## config.mk

```make
export PLATFORM = asap7
export DESIGN_NAME = bpu_btb_flat
export DESIGN_NICKNAME = d
export VERILOG_FILES = /design/src/rtl/bpu_btb_if.sv /design/src/rtl/bpu_btb.sv /design/src/flat_wrapper.sv
export SDC_FILE = /design/constraint.sdc
export NUM_CORES = 1
export LEC_CHECK = 0
export BUFFER_PORTS_ARGS = -buffer_cell BUFx2_ASAP7_75t_R
export CORE_ASPECT_RATIO = 1.25
export CORE_MARGIN = 3
export CORE_UTILIZATION = 55
export CORNER = WC
export DETAILED_ROUTE_END_ITERATION = 8
export PLACE_DENSITY_LB_ADDON = 0.3
export RECOVER_POWER = 100
export SETUP_SLACK_MARGIN = 50.0
export SLEW_MARGIN = 5
export SYNTH_ARGS = -nofsm -noshare
export SYNTH_HDL_FRONTEND = slang
export SYNTH_SLANG_ARGS = --single-unit
```

## constraint.sdc

```tcl
# times in ps, capacitances in fF
create_clock -name clk -period 910 [get_ports clk]
set_input_delay 91 -clock clk [delete_from_list [all_inputs] [get_ports clk]]
set_output_delay 91 -clock clk [all_outputs]
set_load 0.5 [all_outputs]
```

## src/rtl/bpu_btb_if.sv

```systemverilog
// ----------------------------------------------------------------------------
// bpu_btb_if
// Groups the fetch-lookup, EX-update and return-stack signals of the branch
// target buffer into one bundle.
//
// Modports
//   slave  : the BTB itself (consumes lookup/update/stack, produces predictions)
//   master : the pipeline side (drives lookup/update/stack, reads predictions)
//
// Signals
//   lookup_pc     fetch PC, looked up combinationally
//   pred_hit      valid entry with matching tag
//   pred_taken    pred_hit AND counter MSB
//   pred_target   predicted target, 0 on miss
//   pred_state    counter of the hit entry, 0 on miss
//   upd_valid     resolved branch/jump in EX this cycle
//   upd_pc        PC of the resolved instruction
//   upd_taken     actual outcome
//   upd_target    actual target
//   upd_is_ret    resolved instruction is a jr (stored as entry kind)
//   ras_push      jal resolved in EX (only used when BPU_RAS_EN is defined)
//   ras_push_addr PC+1 of that jal
//   ras_pop       jr resolved in EX (only used when BPU_RAS_EN is defined)
//
// There is no backpressure anywhere in this bundle: an asserted upd_valid,
// ras_push or ras_pop is consumed on the next rising clock edge
// unconditionally, and the lookup result is valid in the same cycle the PC
// is presented.
// ----------------------------------------------------------------------------
interface bpu_btb_if #(
    parameter int PC_W  = 10,
    parameter int CTR_W = 2
);
    logic [PC_W-1:0]  lookup_pc;
    logic             pred_hit;
    logic             pred_taken;
    logic [PC_W-1:0]  pred_target;
    logic [CTR_W-1:0] pred_state;

    logic             upd_valid;
    logic [PC_W-1:0]  upd_pc;
    logic             upd_taken;
    logic [PC_W-1:0]  upd_target;
    logic             upd_is_ret;

    logic             ras_push;
    logic [PC_W-1:0]  ras_push_addr;
    logic             ras_pop;

    modport slave (
        input  lookup_pc,
        output pred_hit, pred_taken, pred_target, pred_state,
        input  upd_valid, upd_pc, upd_taken, upd_target, upd_is_ret,
        input  ras_push, ras_push_addr, ras_pop
    );

    modport master (
        output lookup_pc,
        input  pred_hit, pred_taken, pred_target, pred_state,
        output upd_valid, upd_pc, upd_taken, upd_target, upd_is_ret,
        output ras_push, ras_push_addr, ras_pop
    );
endinterface

```

## src/rtl/bpu_btb.sv

```systemverilog
// ----------------------------------------------------------------------------
// bpu_btb
// Direct-mapped branch target buffer with per-entry saturating counters.
// Fetch looks up a PC combinationally from registered state (zero latency);
// EX trains the table with resolved outcomes on the rising clock edge.
// A taken branch that misses allocates an entry in weakly-taken state.
//
// Optional build feature (macro BPU_RAS_EN): a circular return address stack.
// A hit on an entry whose kind bit marks it as a return (jr) then predicts the
// stack top when the stack is non-empty. Without the macro the ras_* inputs
// are ignored and the kind bit is stored but unused.
//
// Ports
//   clk  rising-edge clock
//   rst  synchronous active-high reset; clears table and stack, overrides
//        any same-cycle update or push/pop
//   bus  bpu_btb_if.slave (lookup, prediction, update and stack signals)
//
// Parameters
//   PC_W      width of PCs and targets
//   DEPTH     number of entries (power of 2, >= 2)
//   CTR_W     counter width (1..4)
//   RAS_DEPTH return stack entries (power of 2), BPU_RAS_EN builds only
// ----------------------------------------------------------------------------
module bpu_btb #(
    parameter int PC_W      = 10,
    parameter int DEPTH     = 16,
    parameter int CTR_W     = 2,
    parameter int RAS_DEPTH = 4
) (
    input  logic       clk,
    input  logic       rst,
    bpu_btb_if.slave   bus
);
    localparam int IDX_W = $clog2(DEPTH);
    localparam int TAG_W = PC_W - IDX_W;

    localparam logic [CTR_W-1:0] CTR_MAX  = {CTR_W{1'b1}};
    // Weakly taken: only the MSB set (for CTR_W=1 this is simply 1).
    localparam logic [CTR_W-1:0] CTR_WEAK = CTR_W'(1) << (CTR_W - 1);

    // ------------------------------------------------------------------
    // Table state
    // ------------------------------------------------------------------
    logic [DEPTH-1:0] valid_q, valid_d;
    logic [DEPTH-1:0] kind_q,  kind_d;
    logic [TAG_W-1:0] tag_q    [DEPTH];
    logic [TAG_W-1:0] tag_d    [DEPTH];
    logic [PC_W-1:0]  target_q [DEPTH];
    logic [PC_W-1:0]  target_d [DEPTH];
    logic [CTR_W-1:0] ctr_q    [DEPTH];
    logic [CTR_W-1:0] ctr_d    [DEPTH];

    logic [IDX_W-1:0] lk_idx;
    logic [TAG_W-1:0] lk_tag;
    logic             lk_hit;
    logic [IDX_W-1:0] up_idx;
    logic [TAG_W-1:0] up_tag;
    logic             up_hit;

    assign lk_idx = bus.lookup_pc[IDX_W-1:0];
    assign lk_tag = bus.lookup_pc[PC_W-1:IDX_W];
    assign lk_hit = valid_q[lk_idx] && (tag_q[lk_idx] == lk_tag);

    assign up_idx = bus.upd_pc[IDX_W-1:0];
    assign up_tag = bus.upd_pc[PC_W-1:IDX_W];
    assign up_hit = valid_q[up_idx] && (tag_q[up_idx] == up_tag);

`ifdef BPU_RAS_EN
    // ------------------------------------------------------------------
    // Return address stack
    // ------------------------------------------------------------------
    localparam int RAS_IDX_W = (RAS_DEPTH > 1) ? $clog2(RAS_DEPTH) : 1;
    localparam int CNT_W     = $clog2(RAS_DEPTH + 1);
    localparam logic [CNT_W-1:0] RAS_FULL = CNT_W'(RAS_DEPTH);

    logic [PC_W-1:0]      ras_q [RAS_DEPTH];
    logic [PC_W-1:0]      ras_d [RAS_DEPTH];
    logic [RAS_IDX_W-1:0] top_q, top_d;
    logic [CNT_W-1:0]     cnt_q, cnt_d;
    logic [RAS_IDX_W-1:0] top_inc;
    logic [RAS_IDX_W-1:0] top_dec;

    assign top_inc = top_q + 1'b1;
    assign top_dec = top_q - 1'b1;

    always_comb begin
        ras_d = ras_q;
        top_d = top_q;
        cnt_d = cnt_q;
        if (bus.ras_push && bus.ras_pop) begin
            // A call and a return retiring together net to a top replacement.
            ras_d[top_q] = bus.ras_push_addr;
        end else if (bus.ras_push) begin
            // Circular buffer: when full the write lands on the oldest entry.
            ras_d[top_inc] = bus.ras_push_addr;
            top_d          = top_inc;
            if (cnt_q != RAS_FULL) begin
                cnt_d = cnt_q + 1'b1;
            end
        end else if (bus.ras_pop && (cnt_q != '0)) begin
            top_d = top_dec;
            cnt_d = cnt_q - 1'b1;
        end
    end

    always_ff @(posedge clk) begin
        if (rst) begin
            for (int i = 0; i < RAS_DEPTH; i++) begin
                ras_q[i] <= '0;
            end
            top_q <= '0;
            cnt_q <= '0;
        end else begin
            ras_q <= ras_d;
            top_q <= top_d;
            cnt_q <= cnt_d;
        end
    end
`else
    // Stack inputs and the kind bit have no consumer in this build.
    logic unused_ras;
    assign unused_ras = ^{bus.ras_push, bus.ras_push_addr, bus.ras_pop, kind_q};
`endif

    // ------------------------------------------------------------------
    // Lookup (combinational, no bypass from a same-cycle update)
    // ------------------------------------------------------------------
    always_comb begin
        bus.pred_hit    = 1'b0;
        bus.pred_taken  = 1'b0;
        bus.pred_target = '0;
        bus.pred_state  = '0;
        if (lk_hit) begin
            bus.pred_hit    = 1'b1;
            bus.pred_taken  = ctr_q[lk_idx][CTR_W-1];
            bus.pred_target = target_q[lk_idx];
            bus.pred_state  = ctr_q[lk_idx];
`ifdef BPU_RAS_EN
            if (kind_q[lk_idx] && (cnt_q != '0)) begin
                bus.pred_target = ras_q[top_q];
            end
`endif
        end
    end

    // ------------------------------------------------------------------
    // Training. Counter math uses the stored counter, never the value the
    // pipeline carried from fetch, so back-to-back updates compound.
    // ------------------------------------------------------------------
    always_comb begin
        valid_d  = valid_q;
        kind_d   = kind_q;
        tag_d    = tag_q;
        target_d = target_q;
        ctr_d    = ctr_q;
        if (bus.upd_valid) begin
            if (up_hit) begin
                if (bus.upd_taken) begin
                    if (ctr_q[up_idx] != CTR_MAX) begin
                        ctr_d[up_idx] = ctr_q[up_idx] + 1'b1;
                    end
                    target_d[up_idx] = bus.upd_target;
                    kind_d[up_idx]   = bus.upd_is_ret;
                end else if (ctr_q[up_idx] != '0) begin
                    ctr_d[up_idx] = ctr_q[up_idx] - 1'b1;
                end
            end else if (bus.upd_taken) begin
                // Allocate, evicting whatever aliased into this slot.
                valid_d[up_idx]  = 1'b1;
                tag_d[up_idx]    = up_tag;
                target_d[up_idx] = bus.upd_target;
                kind_d[up_idx]   = bus.upd_is_ret;
                ctr_d[up_idx]    = CTR_WEAK;
            end
        end
    end

    always_ff @(posedge clk) begin
        if (rst) begin
            valid_q <= '0;
            kind_q  <= '0;
            for (int i = 0; i < DEPTH; i++) begin
                tag_q[i]    <= '0;
                target_q[i] <= '0;
                ctr_q[i]    <= '0;
            end
        end else begin
            valid_q  <= valid_d;
            kind_q   <= kind_d;
            tag_q    <= tag_d;
            target_q <= target_d;
            ctr_q    <= ctr_d;
        end
    end
endmodule
```

## src/flat_wrapper.sv

```systemverilog
// flat-port wrapper written by rule: the top's interface ports become plain ports
module bpu_btb_flat 
#(
    parameter int PC_W      = 10,
    parameter int DEPTH     = 16,
    parameter int CTR_W     = 2,
    parameter int RAS_DEPTH = 4
)
  (clk, rst, bus_lookup_pc, bus_pred_hit, bus_pred_taken, bus_pred_target, bus_pred_state, bus_upd_valid, bus_upd_pc, bus_upd_taken, bus_upd_target, bus_upd_is_ret, bus_ras_push, bus_ras_push_addr, bus_ras_pop);
  bpu_btb_if #(.PC_W(PC_W), .CTR_W(CTR_W)) bus_i ();
  input  logic clk;
  input  logic rst;
  input wire logic [$bits(bus_i.lookup_pc)-1:0] bus_lookup_pc;
  output wire logic [$bits(bus_i.pred_hit)-1:0] bus_pred_hit;
  output wire logic [$bits(bus_i.pred_taken)-1:0] bus_pred_taken;
  output wire logic [$bits(bus_i.pred_target)-1:0] bus_pred_target;
  output wire logic [$bits(bus_i.pred_state)-1:0] bus_pred_state;
  input wire logic [$bits(bus_i.upd_valid)-1:0] bus_upd_valid;
  input wire logic [$bits(bus_i.upd_pc)-1:0] bus_upd_pc;
  input wire logic [$bits(bus_i.upd_taken)-1:0] bus_upd_taken;
  input wire logic [$bits(bus_i.upd_target)-1:0] bus_upd_target;
  input wire logic [$bits(bus_i.upd_is_ret)-1:0] bus_upd_is_ret;
  input wire logic [$bits(bus_i.ras_push)-1:0] bus_ras_push;
  input wire logic [$bits(bus_i.ras_push_addr)-1:0] bus_ras_push_addr;
  input wire logic [$bits(bus_i.ras_pop)-1:0] bus_ras_pop;
  assign bus_i.lookup_pc = bus_lookup_pc;
  assign bus_pred_hit = bus_i.pred_hit;
  assign bus_pred_taken = bus_i.pred_taken;
  assign bus_pred_target = bus_i.pred_target;
  assign bus_pred_state = bus_i.pred_state;
  assign bus_i.upd_valid = bus_upd_valid;
  assign bus_i.upd_pc = bus_upd_pc;
  assign bus_i.upd_taken = bus_upd_taken;
  assign bus_i.upd_target = bus_upd_target;
  assign bus_i.upd_is_ret = bus_upd_is_ret;
  assign bus_i.ras_push = bus_ras_push;
  assign bus_i.ras_push_addr = bus_ras_push_addr;
  assign bus_i.ras_pop = bus_ras_pop;
  bpu_btb #(.PC_W(PC_W), .DEPTH(DEPTH), .CTR_W(CTR_W), .RAS_DEPTH(RAS_DEPTH)) u_core (.clk(clk), .rst(rst), .bus(bus_i));
endmodule
```

==> results of run 1 <==
[metal layers]
layer | GRT usage | up-vias
M7 | 0 | -
M1 | - | 6867
M3 | 0.175 | 1080
M6 | 0 | 0
M5 | 0.0121 | 0
M2 | 0.183 | 10000
M4 | 0.0153 | 82
[state kept, by name (all words and copies together), names as in the netlist]
name,count
u_core.valid_q,16
u_core.ctr_q,32
u_core.target_q,160
u_core.tag_q,96
[cell type report]
cell class / count / share of cell area
Timing Repair Buffer: 100 / 0.0313
Inverter: 173 / 0.0301
Clock buffer: 29 / 0.0293
Tap cell: 180 / 0.0207
Multi-Input combinational cell: 1353 / 0.539
Clock inverter: 1 / 0.000459
Sequential cell: 304 / 0.349
[worst min-delay path by stage]
stage | start | endpoint | slack, ps | cells after the start
global placement | u_core.valid_q[8] | u_core.valid_q[8] | 79 | 1
finish | rst | u_core.ctr_q[25] | 20 | 2
floorplan | u_core.valid_q[10] | u_core.valid_q[10] | 77 | 1
global route | rst | u_core.ctr_q[25] | 20 | 2
detailed placement | u_core.valid_q[14] | u_core.valid_q[14] | 80 | 1
CTS | rst | u_core.ctr_q[25] | 18 | 2
[power breakdown]
group,total (mW),internal (mW),switching (mW)
clock network,0.243,0.134,0.109
logic,0.0861,0.0370,0.0467
registers,0.322,0.318,0.00340
[cells in the mapped netlist (all sizes together)]
cell type  number  share of area
NAND2         494           0.16
BUF           460           0.13
OA211         457           0.20
DFFHQN        304           0.33
INV           173          0.028
OR3           103          0.034
AO21           43          0.014
OA21           39          0.015
OR2            38          0.012
AND3           37          0.012
NOR2           28         0.0094
OAI21          25          0.011
AOI21          19         0.0083
AO22           13         0.0064
AND4            9         0.0034
XNOR2           9         0.0054
OAI22           8         0.0044
AND2            7         0.0023
AOI211          6         0.0039
OA33            4         0.0022
OR4             4         0.0015
AO32            3         0.0013
OR5             3         0.0013
AND5            1        0.00044
AOI221          1        0.00076
NAND3           1        0.00060
NOR3            1        0.00060
[metrics by stage]
| stage | instances | hold slack [ps] | setup WS (ps) | instance area, µm² |
|---|---|---|---|---|
| final | 2140 | 20.1 | 73.7 | 254 |
| after global placement | 2110 | 79.1 | 68.3 | 247 |
| after detailed placement | 2110 | 80.0 | 66.7 | 247 |
| after CTS | 2140 | 17.7 | 70.8 | 254 |
| after global routing | 2140 | 19.8 | 48.8 | 254 |
| after floorplan | 2290 | 76.6 | 190 | 267 |
[logic make-up (layout without fill, tap and decap cells)]
group                     count (synthesis)  after routing  share of synthesized area
and+or+nand+nor                         726            726                      0.240
DFF                                     304            304                      0.331
xor gates and xnor gates                  9              9                    0.00540
AOI/OAI and AO/OA                       618            618                      0.266
buffers and inverters                   633            303                      0.157
==> results by group, run 1 <==
Run status
  – Status: finished clean

Timing
  – Final-report hold violation count: 0
  – Setup TNS: 0 ps
  – RSZ-0062 raised after global routing: false
  – Max-Slew Margin vs Limit: 0.111
  – Setup Skew: 13.1 ps
  – Worst-Margin Slew: about 280 ps
  – Slew Limit Fails: 0
  – Part of the cycle the worst path needs: 0.919
  – Crit path time final: ~840 ps
  – Fmax: between 1000 and 1500 MHz
  – Setup violators final: 0

Finish
  – Commonest non-fill, non-tap cell in the layout: NAND2x1
  – Nets: ~2,000
  – Antenna Cells: 0
  – Final Util: 0.532
  – Area occupied by multi-input gates: approximately 140 µm²
  – FF/Latch Area: roughly 89 µm²
  – Commonest non-fill, non-tap cells in the layout: NAND2x1 (490), OA211x2 (457), DFFHQNx1 (304), INVx1 (170), OR3x1 (103)
  – Area Overhead vs Synth: -5.05%
  – Share of layout cells above drive strength 1: 0.353
  – Fillers: ~2,400

Worst setup path
  – Worst Setup Start Kind: flip-flop
  – CP endpoint kind: primary output
  – CP max FO: 13
  – CP max-delay cell: DFFHQNx1
  – Crit Path Class: flip-flop to primary output
  – CP delay by family, top: compound AO/OA/AOI/OAI gates
  – CP Data Arrival Time: about 750 ps
  – R2R setup slack: 128 ps
  – Critical path launch point: u_core.tag_q[36]
  – R2R cell count: 11
  – R2r endpoint: u_core.ctr_q[1]
  – WP data required: roughly 800 ps
  – Critical path depth: 11
  – Max stage delay on crit path: roughly 97 ps
  – Buf+Inv Stages, Crit Path: 2
  – Crit-path cells: NAND2x1 -> OA211x2 -> OR3x1 -> OA211x2 -> AO21x1 -> XNOR2x2 -> AND5x1 -> AND4x1 -> BUFx2 -> OA21x2 -> BUFx2
  – R2r startpoint: u_core.tag_q[27]
  – Worst setup path end: bus_pred_target[6]

CTS
  – Reg clk slew, reported paths: between 20 and 25 ps
  – CTS Hold Bufs: 0
  – Post CTS Setup Buffer Count: 0
  – Total clock sinks: 304
  – Htree depth: 1
  – TritonCTS Buffers: 18
  – Post-CTS sizing: 0
  – Max Root-Sink Buffers: 3
  – Clk Latency, worst-skew pair: between 100 and 150 ps
  – Clock root buffer: BUFx8
  – CTS tree: built

Floorplan
  – Site Rows: 90
  – Die Area: 789 µm²
  – Die Wd: roughly 26 µm
  – I/O Pins: 61
  – Die height: between 30 and 40 µm
  – Initial Utilization: 0.560
  – Core Area: 478 µm²

Power
  – Power per cell area: about 2600 mW/mm²
  – Static Leak: about 3300 nW
  – VDD IR-drop max: approximately 0.0014 V
  – Final total power: ~0.65 mW

Drt
  – DRC violations left: 0
  – Top sig layer: M5
  – WL/cell: roughly 2.6 µm
  – Via count: approximately 18,000
  – Initial drt markers: 471
  – Final wirelength: 5530 µm
  – M2 wire length: between 2000 and 2500 µm
  – Pre-antenna DRT Iters: 4
  – Post-DR vias/cell: roughly 8.4
  – Detail Route Antenna Nets: 0
  – M3 wire length: around 2800 µm
  – Detail Route M4 WL: approximately 560 µm

Logic synthesis
  – Yosys warnings: 1
  – Syn_area_per_cell: around 0.12 µm²
  – Distinct cells, synth: 34
  – Mapped Area: between 200 and 300 µm²
  – Seq/Total Area, Yosys: 0.331
  – Register bit total from synthesis: about 300
  – Post-Syn Instances: about 2,300
  – Synthesized Nets: 2,337

Placement
  – Hpwl dp: roughly 3500 µm
  – IO Port Bufs: 47
  – GP Congestion: 0.572

Global routing
  – Vias in the first global route: 15,600
  – GR Util All Layers: 0.0802
  – Pin count of the biggest net entering global routing: 103
  – Total grt overflow: 0
  – First-pass GRT wire length: between 8000 and 9000 µm

Run
  – Max Cap Viol: 0

Hold path
  – Hold Path Class: input port to flip-flop
(Power assumes the default switching activity.)
==> inputs of run 2 (changes only) <==
==> constraint.sdc (replaced) <==
# times in ps, capacitances in fF
create_clock -name clk -period 910 [get_ports clk]
set_input_delay 136.5 -clock clk [delete_from_list [all_inputs] [get_ports clk]]
set_output_delay 136.5 -clock clk [all_outputs]
set_load 0.5 [all_outputs]
==> run 2 against run 1 <==
- utilization is 0.42 points higher
- first-iteration DRC count is 0.42% lower
- cell count is 0.84% higher
- the flow now finishes with violations (max-capacitance violations, max-slew violations)
- combinational power is 1% higher
- die area stayed put
- count of clock-buffer cells in the layout decreased by 2
- largest cell class unchanged
- critical path depth rose by 1
==> results by group, run 2 (synthesis results as in run 1) <==
Worst setup path
  – CP delay by family, top: simple AND/OR/NAND/NOR gates
  – Crit Path Class: input port to flip-flop
  – CP endpoint kind: flip-flop
  – CP max FO: 30 (+17)
  – Crit-path cells: BUFx2 -> INVx1 -> OA211x2 -> OR3x1 -> AND4x1 -> OR5x1 -> OR5x1 -> NOR2x1 -> AOI221x1 -> BUFx2 -> NAND2x1 -> OA21x2
  – Buf+Inv Stages, Crit Path: 3 (+1)
  – R2R cell count: 12 (+1)
  – Max stage delay on crit path: 97 ps (about the same)
  – Worst Setup Start Kind: input port
  – WP data required: 1009 ps (+190 ps)
  – CP Data Arrival Time: 967 ps (+222 ps)
  – Critical path depth: 12 (+1)
  – CP max-delay cell: OA211x2

CTS
  – Total clock sinks: 304 (unchanged)
  – CTS tree: built
  – Reg clk slew, reported paths: 22 ps (about the same)
  – Clk Latency, worst-skew pair: 127 ps (about the same)
  – Htree depth: 1 (unchanged)
  – Clock root buffer: BUFx8
  – Max Root-Sink Buffers: 3 (unchanged)
  – CTS Hold Bufs: 0 (unchanged)
  – TritonCTS Buffers: 18 (unchanged)

Timing
  – Final-report hold violation count: 0 (unchanged)
  – Worst-Margin Slew: 840 ps (+556 ps)
  – Setup Skew: 12.2 ps (-0.940 ps)
  – Fin worst setup slack: 42.1 ps (-31.6 ps)
  – Setup TNS: 0 ps (unchanged)
  – Max-Slew Margin vs Limit: -1.63 (-1.74)
  – Fmax: 1150 MHz (-3.6%)
  – Setup violators final: 0 (unchanged)
  – Crit path time final: 868 ps (+31.6 ps)
  – Part of the cycle the worst path needs: 0.954 (+0.0347)
  – Slew Limit Fails: 96 (+96)
  – RSZ-0062 raised after global routing: false

Placement
  – GP Congestion: 0.592 (+3.5%)
  – IO Port Bufs: 47 (unchanged)
  – Pre-CTS WS: 9.77 ps (-56.9 ps)
  – Hpwl dp: 3630 µm (+4.2%)
  – Dpl cells: 2,124 (+0.66%)

Run
  – Max Cap Viol: 1 (+1)

Finish
  – Fillers: 2,389 (-0.33%)
  – Nets: 2,014 (+0.85%)
  – Commonest non-fill, non-tap cells in the layout: NAND2x1 (491), OA211x2 (457), DFFHQNx1 (304), INVx1 (169), OR3x1 (103)
  – Commonest non-fill, non-tap cell in the layout: NAND2x1
  – Area occupied by multi-input gates: 137 µm² (about the same)
  – Area Overhead vs Synth: -4.31%
  – Share of layout cells above drive strength 1: 0.358 (+0.00538)
  – Final Util: 0.536 (+0.00415)
  – Antenna Cells: 0 (unchanged)
  – Layout Cells excl Fill: 2,158 (+0.84%)
  – FF/Latch Area: 88.6 µm² (unchanged)
  – Registers with the most flip-flops: u_core.target_q (160), u_core.tag_q (96), u_core.ctr_q (32)
  – Max reg flops: 160 (unchanged)
  – Largest reg by FF count: u_core.target_q

Power
  – VDD IR-drop max: 0.00169 V (+19%)
  – Psw: 0.160 mW (+0.62%)
  – Sw Ratio: 0.243 (-0.00104)
  – P_int: 0.495 mW (+1.2%)
  – Seq pwr share: 0.490 (-0.005)
  – Power per cell area: 2570 mW/mm² (+0.26%)
  – Static Leak: 3350 nW (+1.1%)
  – Clk pwr share: 0.378 (+0.005)
  – Logic pwr share: 0.133 (about the same)

Drt
  – WL/cell: 2.62 µm (+1.2%)
  – Pre-antenna DRT Iters: 4 (unchanged)
  – Initial drt markers: 469 (-0.42%)
  – Via count: 18,200 (+0.86%)
  – Detail Route Antenna Nets: 0 (unchanged)
  – DRC violations left: 0 (unchanged)
  – Post-DR vias/cell: 8.44 (about the same)
  – Final wirelength: 5650 µm (+2.1%)

Floorplan
  – Site Rows: 90 (unchanged)
  – Initial Utilization: 0.560 (unchanged)
  – Core Area: 478 µm² (unchanged)
  – Die Area: 789 µm² (unchanged)
  – Die height: 30.7 µm (unchanged)
  – Die Wd: 25.7 µm (unchanged)
  – I/O Pins: 61 (unchanged)

Run status
  – Status: complete, but fails checks
  – Failing checks: max-capacitance violations, max-slew violations

Global routing
  – Pin count of the biggest net entering global routing: 96 (-6.8%)
  – GR Util All Layers: 0.0814 (+0.00111)
  – Total grt overflow: 0 (unchanged)
  – Vias in the first global route: 15,900 (+1.6%)
  – First-pass GRT wire length: 8530 µm (+1.5%)

Hold path
  – Hold Path Class: input port to flip-flop
  – Hold Path Stages: 2 (unchanged)
run 2: cell type report:
| class | count | area share |
|---|---|---|
| multi-input combinational | 1353 | 0.534 |
| timing repair buffer | 117 | 0.0379 |
| tap | 180 | 0.0205 |
| clock buffer | 27 | 0.0295 |
| inverter | 173 | 0.0300 |
| clock inverter | 4 | 0.00125 |
| sequential | 304 | 0.346 |
run 2: what timing repair did:
| item | 4_1_cts | 5_1_grt |
|---|---|---|
| setup buffers | 2 | 0 |
| endpoints found under the setup margin | 13 | 13 |
| gates cloned | 0 | 1 |
| resized for setup | 3 | 13 |
run 2: final timing paths:
check                                          to               from  slack (ps)
worst min register to register  u_core.valid_q[6]  u_core.valid_q[6]          80
worst max register to register   u_core.ctr_q[27]   u_core.tag_q[36]         101
worst max-delay path             u_core.ctr_q[27]      bus_upd_pc[1]          42
worst min-delay path             u_core.ctr_q[25]                rst          59
run 2: through the flow:
stage                     power [mW]  cell area [µm²]  hold WS [ps]
after floorplan                0.411              267          76.6
after global placement         0.418              248          79.1
after detailed placement       0.419              248          80.1
after CTS                      0.659              256          64.1
after global routing           0.672              256          62.8
final                          0.658              256          59.2
run 2: power groups by stage:
| stage | combinational (mW) | sequential (mW) | clock [mW] |
|---|---|---|---|
| CTS | 0.0864 | 0.323 | 0.250 |
| floorplan | 0.0786 | 0.333 | 0 |
| finish | 0.0872 | 0.322 | 0.249 |
| global route | 0.0908 | 0.322 | 0.259 |
| detailed placement | 0.0860 | 0.333 | 0 |
| global placement | 0.0853 | 0.333 | 0 |
run 2: layer usage:
layer	global-route usage	routed length [µm]
M5	0.0127	99
M4	0.0149	535
M3	0.180	2960
M7	0	0
M6	0	1
M2	0.181	2060
==> inputs of run 3 (changes only) <==
--- a/config.mk
+++ b/config.mk
@@ -6,14 +6,13 @@
 export NUM_CORES = 1
 export LEC_CHECK = 0
 export BUFFER_PORTS_ARGS = -buffer_cell BUFx2_ASAP7_75t_R
-export CORE_ASPECT_RATIO = 1.25
+export CORE_ASPECT_RATIO = 0.75
 export CORE_MARGIN = 3
-export CORE_UTILIZATION = 55
+export CORE_UTILIZATION = 63
 export CORNER = WC
 export DETAILED_ROUTE_END_ITERATION = 8
 export PLACE_DENSITY_LB_ADDON = 0.3
 export RECOVER_POWER = 100
-export SETUP_SLACK_MARGIN = 50.0
 export SLEW_MARGIN = 5
 export SYNTH_ARGS = -nofsm -noshare
 export SYNTH_HDL_FRONTEND = slang
==> run 3 against run 2 <==
- the run ends with max-slew violations unresolved
- sequential share of layout area up 0.36 points
- critical path depth unchanged
- maximum frequency down 1.1%
- cell area down 1.0%
- register-to-register slack better by 60 ps
==> results by group, run 3 (synthesis results as in run 1) <==
Finish
  – Share of layout cells above drive strength 1: 0.357 (-0.00126)
  – Fillers: 2,136 (-11%)
  – Final Cell Area: 253 µm² (-1.0%)
  – Antenna Cells: 0 (unchanged)
  – Area Overhead vs Synth: -5.29%
  – Largest reg by FF count: u_core.target_q
  – Registers with the most flip-flops: u_core.target_q (160), u_core.tag_q (96), u_core.ctr_q (32)
  – Max reg flops: 160 (unchanged)
  – Commonest non-fill, non-tap cells in the layout: NAND2x1 (490), OA211x2 (457), DFFHQNx1 (304), INVx1 (169), OR3x1 (103)
  – Nets: 2,007 (-0.35%)
  – Commonest non-fill, non-tap cell in the layout: NAND2x1

Timing
  – Fmax: 1140 MHz (-1.1%)
  – Slew Limit Fails: 36 (-63%)
  – Crit path time final: 877 ps (+9.62 ps)
  – Setup Skew: 13.1 ps (+0.867 ps)
  – Setup TNS: 0 ps (unchanged)
  – Worst-Margin Slew: 325 ps (-516 ps)
  – Part of the cycle the worst path needs: 0.964 (+0.0106)
  – Max-Slew Margin vs Limit: -0.0142 (+1.61)
  – RSZ-0062 raised after global routing: false
  – Final-report hold violation count: 0 (unchanged)
  – Setup violators final: 0 (unchanged)

Global routing
  – Pin count of the biggest net entering global routing: 130 (+35%)
  – Most Used Layer, Global Route: M2
  – Vias in the first global route: 16,000 (+0.85%)
  – First-pass GRT wire length: 8550 µm (+0.25%)
  – M2 Usage GRT: 0.223 (+0.0419)
  – GR Util All Layers: 0.0905 (+0.00909)
  – Total grt overflow: 0 (unchanged)
  – M3 usage: 0.171 (-0.00993)
  – M4 usage: 0.0304 (+0.0155)

Run status
  – Status: complete, but fails checks
  – Failing checks: max-slew violations

Worst setup path
  – CP endpoint kind: primary output
  – WP data required: 774 ps (-236 ps)
  – CP Data Arrival Time: 741 ps (-226 ps)
  – Crit Path Class: input port to primary output
  – Worst Setup Start Kind: input port
  – CP max FO: 13 (-57%)

Drt
  – Post-DR vias/cell: 8.80 (+4.2%)
  – WL/cell: 2.66 µm (+1.4%)
  – Pre-antenna DRT Iters: 4 (unchanged)
  – DRC violations left: 0 (unchanged)
  – Detail Route M4 WL: 834 µm (+56%)
  – M3 wire length: 2520 µm (-15%)
  – Initial drt markers: 599 (+28%)
  – Final wirelength: 5580 µm (-1.2%)
  – Detail Route Antenna Nets: 0 (unchanged)
  – M2 wire length: 2090 µm (+1.7%)
  – Via count: 18,500 (+1.4%)

CTS
  – Total clock sinks: 304 (unchanged)
  – TritonCTS Buffers: 18 (unchanged)
  – Post-CTS sizing: 0 (-3)
  – Max Root-Sink Buffers: 3 (unchanged)
  – CTS Hold Bufs: 0 (unchanged)
  – Clk Latency, worst-skew pair: 127 ps (about the same)
  – Post CTS Setup Buffer Count: 0 (-2)
  – Htree depth: 1 (unchanged)
  – Reg clk slew, reported paths: 24 ps (+2 ps)
  – Clock root buffer: BUFx8
  – CTS tree: built

Power
  – VDD IR-drop max: 0.00151 V (-11%)
  – Power per cell area: 2550 mW/mm² (-0.96%)
  – Static Leak: 3320 nW (-0.92%)

Placement
  – IO Port Bufs: 47 (unchanged)
  – Dpl cell area: 246 µm² (-0.73%)
  – GP Congestion: 0.590 (-0.35%)
  – Hpwl dp: 3640 µm (+0.28%)

Floorplan
  – I/O Pins: 61 (unchanged)
  – Die Wd: 29.8 µm (+16%)
  – Die Area: 710 µm² (-9.9%)
  – Die height: 23.8 µm (-22%)
  – Core Area: 417 µm² (-13%)
  – Site Rows: 65 (-28%)
  – Initial Utilization: 0.642 (+0.0815)

Hold path
  – Hold Path Class: flip-flop to flip-flop

Run
  – Max Cap Viol: 0 (-1)
run 3: cell count changes in the layout (fill, tap and decap cells not counted), sizes merged:
cell / change
BUF: -7
CKINVDC: +1
INV: -1
run 3: layout make-up:
cell class	instances	area, µm²	share of cell area
clock inverters	4	0.598	0.00236
clock buffers	27	6.95	0.0275
well taps	130	3.79	0.0150
repair buffers	110	8.76	0.0346
multi-input cells	1353	137	0.540
flip-flops and latches	304	88.6	0.350
inverters	173	7.67	0.0303
run 3: worst paths after layout:
kind,startpoint,to,slack (ps),cells after the start
worst min-delay path,u_core.valid_q[10],u_core.valid_q[10],79,1
worst max register to register,u_core.tag_q[27],u_core.ctr_q[1],161,11
worst max-delay path,bus_lookup_pc[2],bus_pred_target[4],33,12
worst min register to register,u_core.valid_q[10],u_core.valid_q[10],79,1
run 3: through the flow:
step                      instances  setup slack (ps)  power (mW)  utilization  hold WS [ps]
after floorplan                2290               134       0.411            -          76.6
after global placement         2070              20.0       0.417        0.590          79.5
after detailed placement       2070              17.2       0.418        0.590          80.0
after CTS                      2101              39.2       0.645        0.608          73.6
after global routing           2101              14.7       0.658        0.608          78.3
final                          2101              32.5       0.645        0.608          79.5
run 3: power by group:
| group | internal [mW] | total, mW | switching (mW) |
|---|---|---|---|
| sequential | 0.318 | 0.322 | 0.00346 |
| combinational | 0.0373 | 0.0864 | 0.0467 |
| clock | 0.126 | 0.236 | 0.110 |
| total | 0.481 | 0.645 | 0.160 |
run 3: critical path, cell delays in order:
cell,delay (ps)
BUFx2,59
INVx2,71
OA211x2,80
OR3x1,45
AND3x1,32
AO21x1,42
XNOR2x2,46
AND5x1,56
AND4x1,49
BUFx6f,40
OA21x2,41
BUFx2,29
run 3: routing by layer:
metal / vias to the layer above / share of wire
M1: 6888 / -
M2: 10100 / 0.37
M3: 1367 / 0.45
M4: 116 / 0.15
M5: 6 / 0.024
M6: 2 / 0
M7: - / 0
